$ cat config.mk
export PLATFORM = ihp-sg13g2
export DESIGN_NAME = timer_prescaler
export DESIGN_NICKNAME = d
export VERILOG_FILES = /design/src/rtl/timer_prescaler.sv
export SDC_FILE = /design/constraint.sdc
export NUM_CORES = 1
export LEC_CHECK = 0
export ABC_CLOCK_PERIOD_IN_PS = 1150
export BUFFER_PORTS_ARGS = -buffer_cell sg13g2_buf_2
export CORE_AREA = 24 24 87 90
export CTS_CLUSTER_SIZE = 5
export DETAILED_ROUTE_END_ITERATION = 8
export DIE_AREA = 0 0 111 114
export PLACE_DENSITY = 0.42
export SLEW_MARGIN = 20
export SYNTH_ARGS = -nofsm -noshare
export SYNTH_HDL_FRONTEND = slang
export SYNTH_SLANG_ARGS = --single-unit
$ cat constraint.sdc
create_clock -name clk -period 1.15 [get_ports clk]
set_input_delay 0.0575 -clock clk [delete_from_list [all_inputs] [get_ports clk]]
set_output_delay 0.0575 -clock clk [all_outputs]
set_load 0.05 [all_outputs]
$ cat src/rtl/timer_prescaler.sv
// rtl/timer_prescaler.sv - clock-enable generator feeding the 8-bit timer counter
// Internal /2../16 divider or synchronized external tick, with selects updated only at safe points.
module timer_prescaler #(
   parameter int SYNC_STAGES = 2
) (
   input  logic       clk,
   input  logic       rst_n,
   input  logic       pre_en,
   input  logic [1:0] cks,
   input  logic       ext_sel,
   input  logic       tclk_in,
   output logic       clk_ena,
   output logic [3:0] div_cnt,
   output logic [1:0] cks_act,
   output logic       ext_act
);

   logic [SYNC_STAGES-1:0] sync_ff;
   logic                   sync_q;
   logic                   sync_d1;
   logic                   tap_d1;

   logic                   upd;
   logic [3:0]             div_nxt;
   logic [1:0]             cks_nxt;
   logic                   ext_nxt;
   logic                   tap;
   logic                   tap_nxt;
   logic                   int_edge;
   logic                   ext_edge;
   logic                   sync_reload;

   always_comb begin
      upd      = ~pre_en | (div_cnt == 4'hF);
      div_nxt  = pre_en ? (div_cnt + 4'd1) : 4'd0;
      cks_nxt  = upd ? cks : cks_act;
      ext_nxt  = upd ? ext_sel : ext_act;
      sync_q   = sync_ff[SYNC_STAGES-1];
      tap      = div_cnt[cks_act];
      tap_nxt  = div_nxt[cks_nxt];
      int_edge = tap & ~tap_d1;
      ext_edge = sync_q & ~sync_d1;
      // A steady external source keeps its edge history across wraps so a tick
      // landing on a wrap edge is not swallowed; only a switch into it is masked.
      sync_reload = upd & (~pre_en | (ext_sel & ~ext_act));
   end

   always_ff @(posedge clk) begin
      if (!rst_n) begin
         div_cnt <= 4'd0;
         cks_act <= 2'd0;
         ext_act <= 1'b0;
         sync_ff <= '0;
         sync_d1 <= 1'b0;
         tap_d1  <= 1'b0;
         clk_ena <= 1'b0;
      end else begin
         div_cnt <= div_nxt;
         cks_act <= cks_nxt;
         ext_act <= ext_nxt;
         sync_ff <= {sync_ff[SYNC_STAGES-2:0], tclk_in};
         tap_d1  <= upd ? tap_nxt : tap;
         sync_d1 <= sync_reload ? sync_ff[SYNC_STAGES-2] : sync_q;
         clk_ena <= pre_en & (ext_act ? ext_edge : int_edge);
      end
   end

endmodule

======== Word-level counts from Yosys, hierarchy flattened ========
Index checks and enable logic that the tools add are counted.
word-level totals
  logic and storage cells ................. 31
  input bits .............................. 7
  output and inout bits ................... 8
  bits in registers ....................... 12
operators by class
  bitwise logic cells ..................... 11
  eq/ne operators ......................... 1
  multiplexer cells ....................... 9
  $lt $le $gt $ge ......................... 2
  add/subtract/negate cells ............... 1
operator list
  cell                 number
  $lt 2x3->1 const B   2
  $and 1x1->1          5
  $mux 1               5
  $add 4x1->4 const B  1
  $bmux 1 s2           2
  $eq 4x4->1 const B   1
  $mux 4               1
  $not 1->1            4
  $mux 2               1
  $or 1x1->1           2

======== Longest topological paths before layout ========
Gate-level depths: netlist of the first run.
  depth after elaboration ................. 6
  mapped depth ............................ 3
  depth with buffers taken out ............ 3

======== Least setup slack after synthesis of the first run ========
No wires, ideal clock.
  kind .................................... flip-flop to flip-flop
  start point ............................. register div_cnt[0]
  end point ............................... register cks_act[0]
  path buffers ............................ 0
  data arrival time ....................... 0.898 ns
  setup time .............................. 0.127 ns
  slack ................................... 0.125 ns
  required time ........................... 1.023 ns
  period minus slack after synthesis ...... 1.025 ns
  cell stages (with the launch flop) ...... 4
  cells stage by stage .................... dfrbpq_1 -> nand4_1 -> and2_1 -> o21ai_1
between the ends
  longest elaborated chain between the ends .. 3
ends and longest elaborated chain
  what                    RTL line  RTL
  start, declared         13        output logic [3:0] div_cnt,
  start signal, assigned  58        div_cnt <= div_nxt;
  $eq 4x4->1              34        upd = ~pre_en | (div_cnt == 4'hF);
  $or 1x1->1              34
  $mux 2                  36        cks_nxt = upd ? cks : cks_act;
  end signal, assigned    59        cks_act <= cks_nxt;
  end, declared           14        output logic [1:0] cks_act,
No other way between the ends.
A chain may end at the register's enable or synchronous reset.

======== Final worst setup path of the first run ========
  start point ............................. register div_cnt[0]
  end point ............................... register ext_act
between the ends
  longest elaborated chain between the ends .. 2
ends and longest elaborated chain
  what                  RTL line  RTL
  $eq 4x4->1            34
  $or 1x1->1            34
  end signal, assigned  60        ext_act <= ext_nxt;
  end, declared         15        output logic ext_act
No other way between the ends.

==> flow_metrics.py, run 1 <==
metrics = {
    "run_status": {
        "status": "finished, final reports clean",
    },
    "floorplanning": {
        "start_util_pct": 25.7,
        "n_tap_cell": 0,
        "rows": 16,
        "die_area_um2": 12700,
        "die_y_um": 114,
        "io_pins": 15,
        "coreArea_um2": 3800,
        "die_x_um": 111,
    },
    "global_routing": {
        "overflow": 0,
        "grt.total_usage_pct": 2.02,
        "antenna_found_initial": 0,
        "first_global_vias": 446,
        "grt_max_degree": 8,
        "grt_pass1_wl_um": 2600,
    },
    "clocking": {
        "clock_latency_ns": 0.16,
        "cts_buffer_depth": 2,
        "htreeDepth": 1,
        "clk_pin_slew_ns": 0.06,
        "cts.sinks": 12,
        "post_cts_resize_count": 0,
        "cts_buffers": 3,
        "hold_buffers": 0,
        "clockRootBuffer": "buf_2",
        "cts_tree": "done",
        "cts_setup_buffers": 0,
    },
    "pwr": {
        "max-vdd-ir-drop_v": 0.00168,
        "p_leak_nw": 164,
        "p_per_area_nw_per_um2": 637,
        "totalPowerFinal_uw": 782,
    },
    "routing": {
        "postRouteAntennaNets": 0,
        "wl_per_cell_um": 20.6,
        "first_pass_iters": 2,
        "drt-total-wl_um": 1650,
        "drtIter0Drc": 9,
        "via_count": 413,
        "via_per_inst": 5.16,
        "drc": 0,
    },
    "placement": {
        "place.gp.congestion": 0.479,
        "dp_hpwl_um": 1390,
        "port_buffers": 14,
        "dp.cells": 77,
    },
    "timing": {
        "drv_fanout": 0,
        "slew_headroom_pct": 94.2,
        "period_needed_ns": 0.870,
        "max_freq_ghz": 1.15,
        "final_max_slew_viol_count": 0,
        "finalSetupTns_ns": 0,
        "setup_viol": 0,
        "finalHoldViolations": 0,
        "rsz0062_at_grt": "false",
        "fin_skew_ns": 0.000570,
        "hold_ws_ns": 0.0375,
        "timing.final.crit_share_pct": 75.7,
        "worst_pin_slew_ns": 0.146,
    },
    "cells_and_area": {
        "fin_cells": 80,
        "drive_gt1_share_pct": 22.5,
        "nNetsFinal": 89,
        "layout_common_cells": "buf_2, dfrbpq_1, tiehi",
        "n_fill_cell": 257,
        "layout_commonest_cell": "buf_2",
        "area_growth_pct": 25.4,
        "num_antenna_cells": 0,
    },
    "logic_synthesis": {
        "synth_cell_types": 19,
        "yosysWarnings": 1,
        "synth-seq-cells": 12,
        "avgSynthCellArea_um2": 19.6,
        "synth_area_um2": 978,
        "syn_inst": 50,
        "ys_seq_area_share_pct": 60.1,
    },
    "worst_setup_path": {
        "startpoint_type": "register",
        "path_buf_inv": 1,
        "crit_type": "register to register",
        "critPathMaxFanout": 7,
        "cp_slowest_cell": "dfrbpq_1",
        "arrival_ns": 0.91,
        "cpPeakStageDelay_ns": 0.26,
        "critPathRequiredTime_ns": 1.19,
        "cp_top_family": "flip-flops",
        "crit_path_end_kind": "register",
        "crit_chain": "nand4_1, buf_1, and2_1, o21ai_1",
    },
    "run": {
        "cap_violations": 0,
    },
    "min_path": {
        "min_path_type": "input port to register",
    },
}
-- worst reg2reg max path, delay by kind of cell (launching register included) --
kind | cells | stage delay (ns)
buffers and inverters | 1 | 0.14
AOI/OAI and AO/OA | 1 | 0.09
DFF | 1 | 0.26
and+or+nand+nor | 2 | 0.25
-- stage by stage --
| step | cell area, um^2 | setup slack (ns) | utilization [%] |
|---|---|---|---|
| 6_report | 1230 | 0.280 | 32.3 |
| 5_1_grt | 1230 | 0.158 | 32.3 |
| 4_1_cts | 1230 | 0.265 | 32.3 |
| 3_5_place_dp | 1200 | 0.297 | 31.5 |
| 3_3_place_gp | 1200 | 0.320 | 31.5 |
| 2_1_floorplan | 1060 | 0.125 | - |
-- layout make-up --
type	count	area (um^2)	share of cell area, %
tie	12	87.1	7.10
multi-input combinational	35	370	30.2
clock buffer	3	27.2	2.22
timing repair buffer	17	149	12.1
sequential	12	588	47.9
inverter	1	5.44	0.444
-- metal layers --
metal   wire length (um)  global-route usage [%]
Metal2               862                    4.63
Metal3               788                    3.58
Metal4                 0                       0
Metal5                 0                       0
-- worst paths after layout --
path                    from          to  slack (ns)  cells past startpoint
hold reg to reg   sync_ff[0]  sync_ff[1]        0.29                      2
hold / removal       tclk_in  sync_ff[0]        0.04                      2
setup / recovery  div_cnt[0]     ext_act        0.28                      4
setup reg to reg  div_cnt[0]     ext_act        0.28                      4
-- cells by family (layout without fill, tap and decap cells) --
kind of cell / Yosys count / in the layout / synth area share (%)
xor gates and xnor gates: 3 / 3 / 4.45
muxes: 1 / 1 / 3.90
DFF: 12 / 12 / 60.1
other: 1 / 12 / 0.742
buffers and inverters: 2 / 21 / 1.30
and+or+nand+nor: 27 / 27 / 25.6
AOI/OAI and AO/OA: 4 / 4 / 3.89
-- registers in the layout, indices dropped and copies added, names as in the netlist --
name,count
cks_act,2
clk_ena,1
div_cnt,4
ext_act,1
sync_d1,1
sync_ff,2
tap_d1,1
-- report_power, final --
| part | total (mW) | switching, mW | internal [mW] |
|---|---|---|---|
| Combinational | 0.0638 | 0.0390 | 0.0248 |
| Clock | 0.132 | 0.0797 | 0.0522 |
| Sequential | 0.586 | 0.00839 | 0.578 |
-- Yosys cell counts --
cell type	instances	area (um^2)
a22oi_1	1	10.8
xor2_1	2	29.0
inv_1	1	5.44
or3_1	1	12.7
nand4_1	7	76.2
xnor2_1	1	14.5
dfrbpq_1	12	588
nand3_1	1	9.07
and2_1	2	18.1
o21ai_1	3	27.2
nand3b_1	1	12.7
and4_2	1	16.3
nor2b_1	1	9.07
buf_1	1	7.26
mux4_1	1	38.1
tiehi	1	7.26
nand2b_1	1	9.07
nor2_1	6	43.5
nand2_1	6	43.5
Power figures use the tool's default switching activity.
==> run 2, diff against run 1 <==
--- a/config.mk
+++ b/config.mk
@@ -5,13 +5,13 @@
 export SDC_FILE = /design/constraint.sdc
 export NUM_CORES = 1
 export LEC_CHECK = 0
-export ABC_CLOCK_PERIOD_IN_PS = 1150
+export ABC_CLOCK_PERIOD_IN_PS = 800
 export BUFFER_PORTS_ARGS = -buffer_cell sg13g2_buf_2
 export CORE_AREA = 24 24 87 90
 export CTS_CLUSTER_SIZE = 5
 export DETAILED_ROUTE_END_ITERATION = 8
 export DIE_AREA = 0 0 111 114
-export PLACE_DENSITY = 0.42
+export PLACE_DENSITY = 0.43
 export SLEW_MARGIN = 20
 export SYNTH_ARGS = -nofsm -noshare
 export SYNTH_HDL_FRONTEND = slang
==> constraint.sdc (replaced) <==
create_clock -name clk -period 0.8 [get_ports clk]
set_input_delay 0.04 -clock clk [delete_from_list [all_inputs] [get_ports clk]]
set_output_delay 0.04 -clock clk [all_outputs]
set_load 0.05 [all_outputs]
==> run 2 against run 1 <==
Compared with the run above: cell area is 12% higher; sequential power is 44% higher; non-clock buffer count is 16 higher; utilization is 3.8 points higher; combinational power is 69% higher; maximum frequency is 11% higher; setup slack worse by 0.26 ns; sequential share of layout area is 4.4 points lower; critical path depth is 1 lower; largest power group unchanged; register-to-register slack worse by 0.26 ns; via count is 13% higher.
==> flow_metrics.py, run 2 (synthesized netlist as in run 1, its figures left out) <==
metrics = {
    "clocking": {
        "htreeDepth": 1,
        "clockRootBuffer": "buf_2",
        "clk_pin_slew_ns": 0.08,
        "cts_tree": "done",
        "cts.sinks": 12,
        "cts_buffers": 3,
        "cts_buffer_depth": 2,
        "clock_latency_ns": 0.17,
    },
    "timing": {
        "period_needed_ns": 0.783,
        "final_max_slew_viol_count": 0,
        "finalHoldViolations": 0,
        "drv_fanout": 0,
        "max_freq_ghz": 1.28,
        "slew_headroom_pct": 93.8,
        "hold_ws_ns": 0.0425,
        "setup_viol": 0,
        "fin_skew_ns": 0.00426,
        "rsz0062_at_grt": "true",
        "timing.final.crit_share_pct": 97.9,
        "worst_pin_slew_ns": 0.156,
    },
    "global_routing": {
        "antenna_found_initial": 0,
        "grt_pass1_wl_um": 2800,
        "grt.total_usage_pct": 2.16,
        "grt_max_degree": 8,
        "first_global_vias": 429,
        "overflow": 0,
    },
    "min_path": {
        "hold_end": "cks_act[1]",
        "hp-start": "cks[1]",
        "hold_depth": 3,
        "min_path_type": "input port to register",
    },
    "run": {
        "cap_violations": 0,
    },
    "routing": {
        "drc": 0,
        "via_per_inst": 4.81,
        "drt-total-wl_um": 1940,
        "dr_wl_metal3_um": 833,
        "wl_metal4_um": 18,
        "first_pass_iters": 4,
        "routed.top_layer": "Metal4",
        "wl_per_cell_um": 20.0,
        "postRouteAntennaNets": 0,
        "via_count": 467,
        "drtIter0Drc": 22,
        "wirelength_metal2_um": 1090,
    },
    "placement": {
        "postPlaceCellArea_um2": 1220,
        "port_buffers": 14,
        "place.gp.congestion": 0.478,
        "dp_hpwl_um": 1410,
    },
    "pwr": {
        "p_per_area_nw_per_um2": 852,
        "max-vdd-ir-drop_v": 0.00295,
        "p_leak_nw": 154,
        "totalPowerFinal_mw": 1.17,
    },
    "cells_and_area": {
        "nNetsFinal": 105,
        "seq_area_um2": 597,
        "finalInstanceArea_um2": 1370,
        "n_fill_cell": 267,
        "largest_reg_flops": 4,
        "drive_gt1_share_pct": 25.8,
        "area_growth_pct": 40.3,
        "largest_register": "div_cnt",
        "multi_input_area_um2": 372,
        "top_regs": "div_cnt (4), cks_act (2), sync_ff (2)",
        "num_antenna_cells": 0,
        "layout_common_cells": "buf_2, buf_1, tiehi",
    },
    "floorplanning": {
        "rows": 16,
        "io_pins": 15,
        "start_util_pct": 25.7,
        "die_area_um2": 12700,
        "coreArea_um2": 3800,
        "die_y_um": 114,
        "die_x_um": 111,
        "n_tap_cell": 0,
    },
    "worst_setup_path": {
        "worstReg2RegEnd": "tap_d1",
        "r2r_setup_slack_ns": 0.02,
        "r2r_start": "div_cnt[0]",
        "crit_path_end_kind": "register",
        "critPathRequiredTime_ns": 0.86,
        "cp-startpoint": "div_cnt[0]",
        "startpoint_type": "register",
        "arrival_ns": 0.84,
        "critPathMaxFanout": 4,
        "crit_type": "register to register",
        "r2r_cells": 3,
    },
    "run_status": {
        "status": "finished, final reports clean",
    },
}
==> run 2: cell count changes in the layout (fill, tap and decap cells not counted) <==
cell | previous run | this run
and2_2 | 0 | 1
dfrbpq_2 | 0 | 5
and2_1 | 2 | 1
buf_1 | 3 | 18
buf_2 | 17 | 18
dfrbpq_1 | 12 | 7
dlygate4sd3_1 | 0 | 1
==> run 2: what timing repair did <==
action                                 4_1_cts  5_1_grt
gates resized for setup                      0        1
setup endpoints to repair                    1        4
setup buffers                                2       12
pin swaps                                    0        2
endpoints found under the hold margin        1        0
hold buffers                                 1        0
==> run 2: layer usage <==
metal   track usage [%]  up-vias
Metal2             5.59      195
Metal3             3.35        4
Metal4                0        0
Metal1                -      268
Metal5                0        -
==> run 2: worst max-delay path by stage <==
| stage | endpoint | slack, ns | cells after the start |
|---|---|---|---|
| 3_5_place_dp | cks_act[0] | 0.02 | 4 |
| 2_1_floorplan | cks_act[1] | -0.07 | 3 |
| 3_3_place_gp | cks_act[0] | 0.04 | 4 |
| 4_1_cts | cks_act[0] | 0.01 | 4 |
| 6_report | tap_d1 | 0.02 | 3 |
| 5_1_grt | cks_act[0] | -0.03 | 4 |
==> run 2: final cells by class <==
cell class                 instances  share of cell area, %
inverter                           1                  0.397
clock buffer                       4                   2.51
tie                               12                   6.35
sequential                        12                   43.5
multi-input combinational         35                   27.1
timing repair buffer              33                   20.1
==> run 2: where the power goes <==
part / internal [mW] / switching, mW / total, mW
Combinational: 0.0451 / 0.0625 / 0.108
Sequential: 0.831 / 0.0103 / 0.842
Clock: 0.0892 / 0.130 / 0.220
==> run 2: critical path: stages (launching register included) <==
cell	delay (ns)
dfrbpq_2	0.21
buf_1	0.09
mux4_1	0.19
and4_2	0.19
==> run 2: stage by stage <==
step | utilization [%] | instances | TNS [ns] | setup WS, ns
2_1_floorplan | - | 61 | -0.290 | -0.0711
3_3_place_gp | 32.0 | 78 | 0 | 0.0374
3_5_place_dp | 32.0 | 78 | 0 | 0.0188
4_1_cts | 33.7 | 85 | 0 | 0.00988
5_1_grt | 36.1 | 97 | -0.0495 | -0.0257
6_report | 36.1 | 97 | 0 | 0.0171
==> run 3, diff against run 2 <==
--- a/config.mk
+++ b/config.mk
@@ -5,13 +5,14 @@
 export SDC_FILE = /design/constraint.sdc
 export NUM_CORES = 1
 export LEC_CHECK = 0
+export ABC_AREA = 1
 export ABC_CLOCK_PERIOD_IN_PS = 800
 export BUFFER_PORTS_ARGS = -buffer_cell sg13g2_buf_2
 export CORE_AREA = 24 24 87 90
 export CTS_CLUSTER_SIZE = 5
 export DETAILED_ROUTE_END_ITERATION = 8
 export DIE_AREA = 0 0 111 114
-export PLACE_DENSITY = 0.43
+export PLACE_DENSITY = 0.44
 export SLEW_MARGIN = 20
 export SYNTH_ARGS = -nofsm -noshare
 export SYNTH_HDL_FRONTEND = slang
==> run 3 against run 2 <==
Compared with the run above: total power rose by 0.42%; combinational power rose by 10%; synthesized cell count rose by 22%; critical endpoint is now sync_d1.
==> flow_metrics.py, run 3 <==
metrics = {
    "global_routing": {
        "first_global_vias": 474,
        "use_metal2_pct": 5.63,
        "grt.busiest_layer": "Metal2",
        "overflow": 0,
        "metal4_usage_pct": 0,
        "grt_use_metal3_pct": 3.61,
        "antenna_found_initial": 0,
        "grt.total_usage_pct": 2.24,
        "grt_max_degree": 8,
        "grt_pass1_wl_um": 2950,
    },
    "clocking": {
        "cts.sinks": 12,
        "clk_pin_slew_ns": 0.07,
        "cts_buffers": 3,
        "clockRootBuffer": "buf_2",
        "clock_latency_ns": 0.17,
        "htreeDepth": 1,
        "cts_buffer_depth": 2,
        "cts_tree": "done",
    },
    "run_status": {
        "status": "finished, final reports clean",
    },
    "worst_setup_path": {
        "worstReg2RegEnd": "sync_d1",
        "startpoint_type": "register",
        "crit_type": "register to register",
        "critPathRequiredTime_ns": 0.86,
        "r2r_setup_slack_ns": 0.05,
        "crit_path_end_kind": "register",
        "critPathMaxFanout": 4,
        "arrival_ns": 0.82,
        "r2r_cells": 6,
        "cp-startpoint": "div_cnt[1]",
        "r2r_start": "div_cnt[1]",
    },
    "min_path": {
        "hold_end": "sync_ff[0]",
        "hp-start": "rst_n",
        "hold_depth": 3,
        "min_path_type": "input port to register",
    },
    "placement": {
        "dp.cells": 88,
        "place.gp.congestion": 0.489,
        "pre_cts_ws_ns": 0.0210,
        "port_buffers": 14,
        "dp_hpwl_um": 1500,
    },
    "cells_and_area": {
        "num_antenna_cells": 0,
        "layout_common_cells": "buf_2, tiehi, buf_1",
        "fin_cells": 100,
        "layout_commonest_cell": "buf_2",
        "area_growth_pct": 35.3,
        "nNetsFinal": 108,
        "largest_reg_flops": 4,
        "n_fill_cell": 276,
        "largest_register": "div_cnt",
        "top_regs": "div_cnt (4), cks_act (2), sync_ff (2)",
        "drive_gt1_share_pct": 29.0,
    },
    "routing": {
        "drt-total-wl_um": 1860,
        "via_count": 448,
        "drtIter0Drc": 24,
        "first_pass_iters": 2,
        "postRouteAntennaNets": 0,
        "via_per_inst": 4.48,
        "drc": 0,
        "wl_per_cell_um": 18.6,
    },
    "logic_synthesis": {
        "yosysTopAreaCellShare_pct": 59.6,
        "avgSynthCellArea_um2": 16.2,
        "synth_area_um2": 987,
        "synth_area_leaders": "dfrbpq_1, nor2_1, nor3_1",
        "ys_seq_area_share_pct": 59.6,
        "synth_top_area_cell": "dfrbpq_1",
        "yosysWarnings": 1,
        "synthTopCellsByCount": "dfrbpq_1, nor2_1, nand2_1, nor3_1, inv_1",
        "synth_ff_type": "dfrbpq_1",
        "syn_inst": 61,
        "yosysMostFrequentCell": "dfrbpq_1",
        "synth-seq-cells": 12,
        "synth_cell_types": 13,
    },
    "floorplanning": {
        "rows": 16,
        "die_area_um2": 12700,
        "n_tap_cell": 0,
        "die_x_um": 111,
        "die_y_um": 114,
        "start_util_pct": 26.0,
        "coreArea_um2": 3800,
        "io_pins": 15,
    },
    "pwr": {
        "p_leak_nw": 154,
        "p_per_area_nw_per_um2": 879,
        "max-vdd-ir-drop_v": 0.00351,
        "totalPowerFinal_mw": 1.17,
    },
    "timing": {
        "timing.final.crit_share_pct": 94.4,
        "drv_fanout": 0,
        "fin_skew_ns": 0.00205,
        "hold_ws_ns": 0.0359,
        "finalSetupTns_ns": 0,
        "worst_pin_slew_ns": 0.140,
        "slew_headroom_pct": 94.4,
        "max_freq_ghz": 1.32,
        "period_needed_ns": 0.755,
        "rsz0062_at_grt": "true",
        "finalHoldViolations": 0,
        "setup_ws_ns": 0.0451,
        "setup_viol": 0,
        "final_max_slew_viol_count": 0,
    },
    "run": {
        "cap_violations": 0,
    },
}
==> run 3: per-stage QoR <==
stage	util (%)	instance area [um^2]
final	35.1	1340
after global routing	35.1	1340
after CTS	32.8	1250
after detailed placement	31.9	1210
after global placement	31.9	1210
after floorplan	-	1070
==> run 3: worst max path at each step <==
stage | to | slack [ns] | cells past startpoint
finish | sync_d1 | 0.05 | 6
global route | sync_d1 | -0.03 | 6
CTS | cks_act[1] | 0.005 | 7
detailed placement | cks_act[0] | 0.02 | 7
global placement | cks_act[1] | 0.04 | 7
floorplan | sync_d1 | 0.0006 | 6
==> run 3: cell type report <==
cell class	count	area, um^2	share of cell area (%)
Sequential cell	12	593	44.4
Clock buffer	4	34.5	2.58
Tie cell	12	87.1	6.52
Timing Repair Buffer	24	209	15.6
Inverter	6	34.5	2.58
Multi-Input combinational cell	42	377	28.3
==> run 3: cell families (layout without fill, tap and decap cells) <==
group           count (synthesis)  after routing  share of synthesized area (%)
simple gates                   40             40                           34.6
buf+inv                         6             34                           3.31
other cells                     1             12                          0.735
compound gates                  2              2                           1.84
flops                          12             12                           59.6
==> run 3: layer usage <==
| layer | wire (um) | up-vias |
|---|---|---|
| Metal2 | 983 | 177 |
| Metal5 | 0 | - |
| Metal1 | - | 267 |
| Metal3 | 861 | 4 |
| Metal4 | 17 | 0 |
==> run 3: worst max-delay path, cell delays in order (launching register included) <==
cell,delay [ns]
dfrbpq_2,0.21
nand2_2,0.06
nor2b_2,0.09
nand3_1,0.11
nand2_1,0.06
nand2b_1,0.05
nor2b_1,0.07
==> run 3: what timing repair did <==
action | CTS | global route
endpoints found under the setup margin | 0 | 4
hold endpoints to repair | 0 | 1
setup buffers | 0 | 7
gates resized for setup | 0 | 5
hold buffers | 0 | 1
==> run 3: power by group <==
| group | total (mW) | switching [mW] | internal (mW) |
|---|---|---|---|
| combinational | 0.119 | 0.0731 | 0.0454 |
| clock | 0.211 | 0.122 | 0.0890 |
| sequential | 0.844 | 0.00993 | 0.834 |
| total | 1.17 | 0.205 | 0.969 |
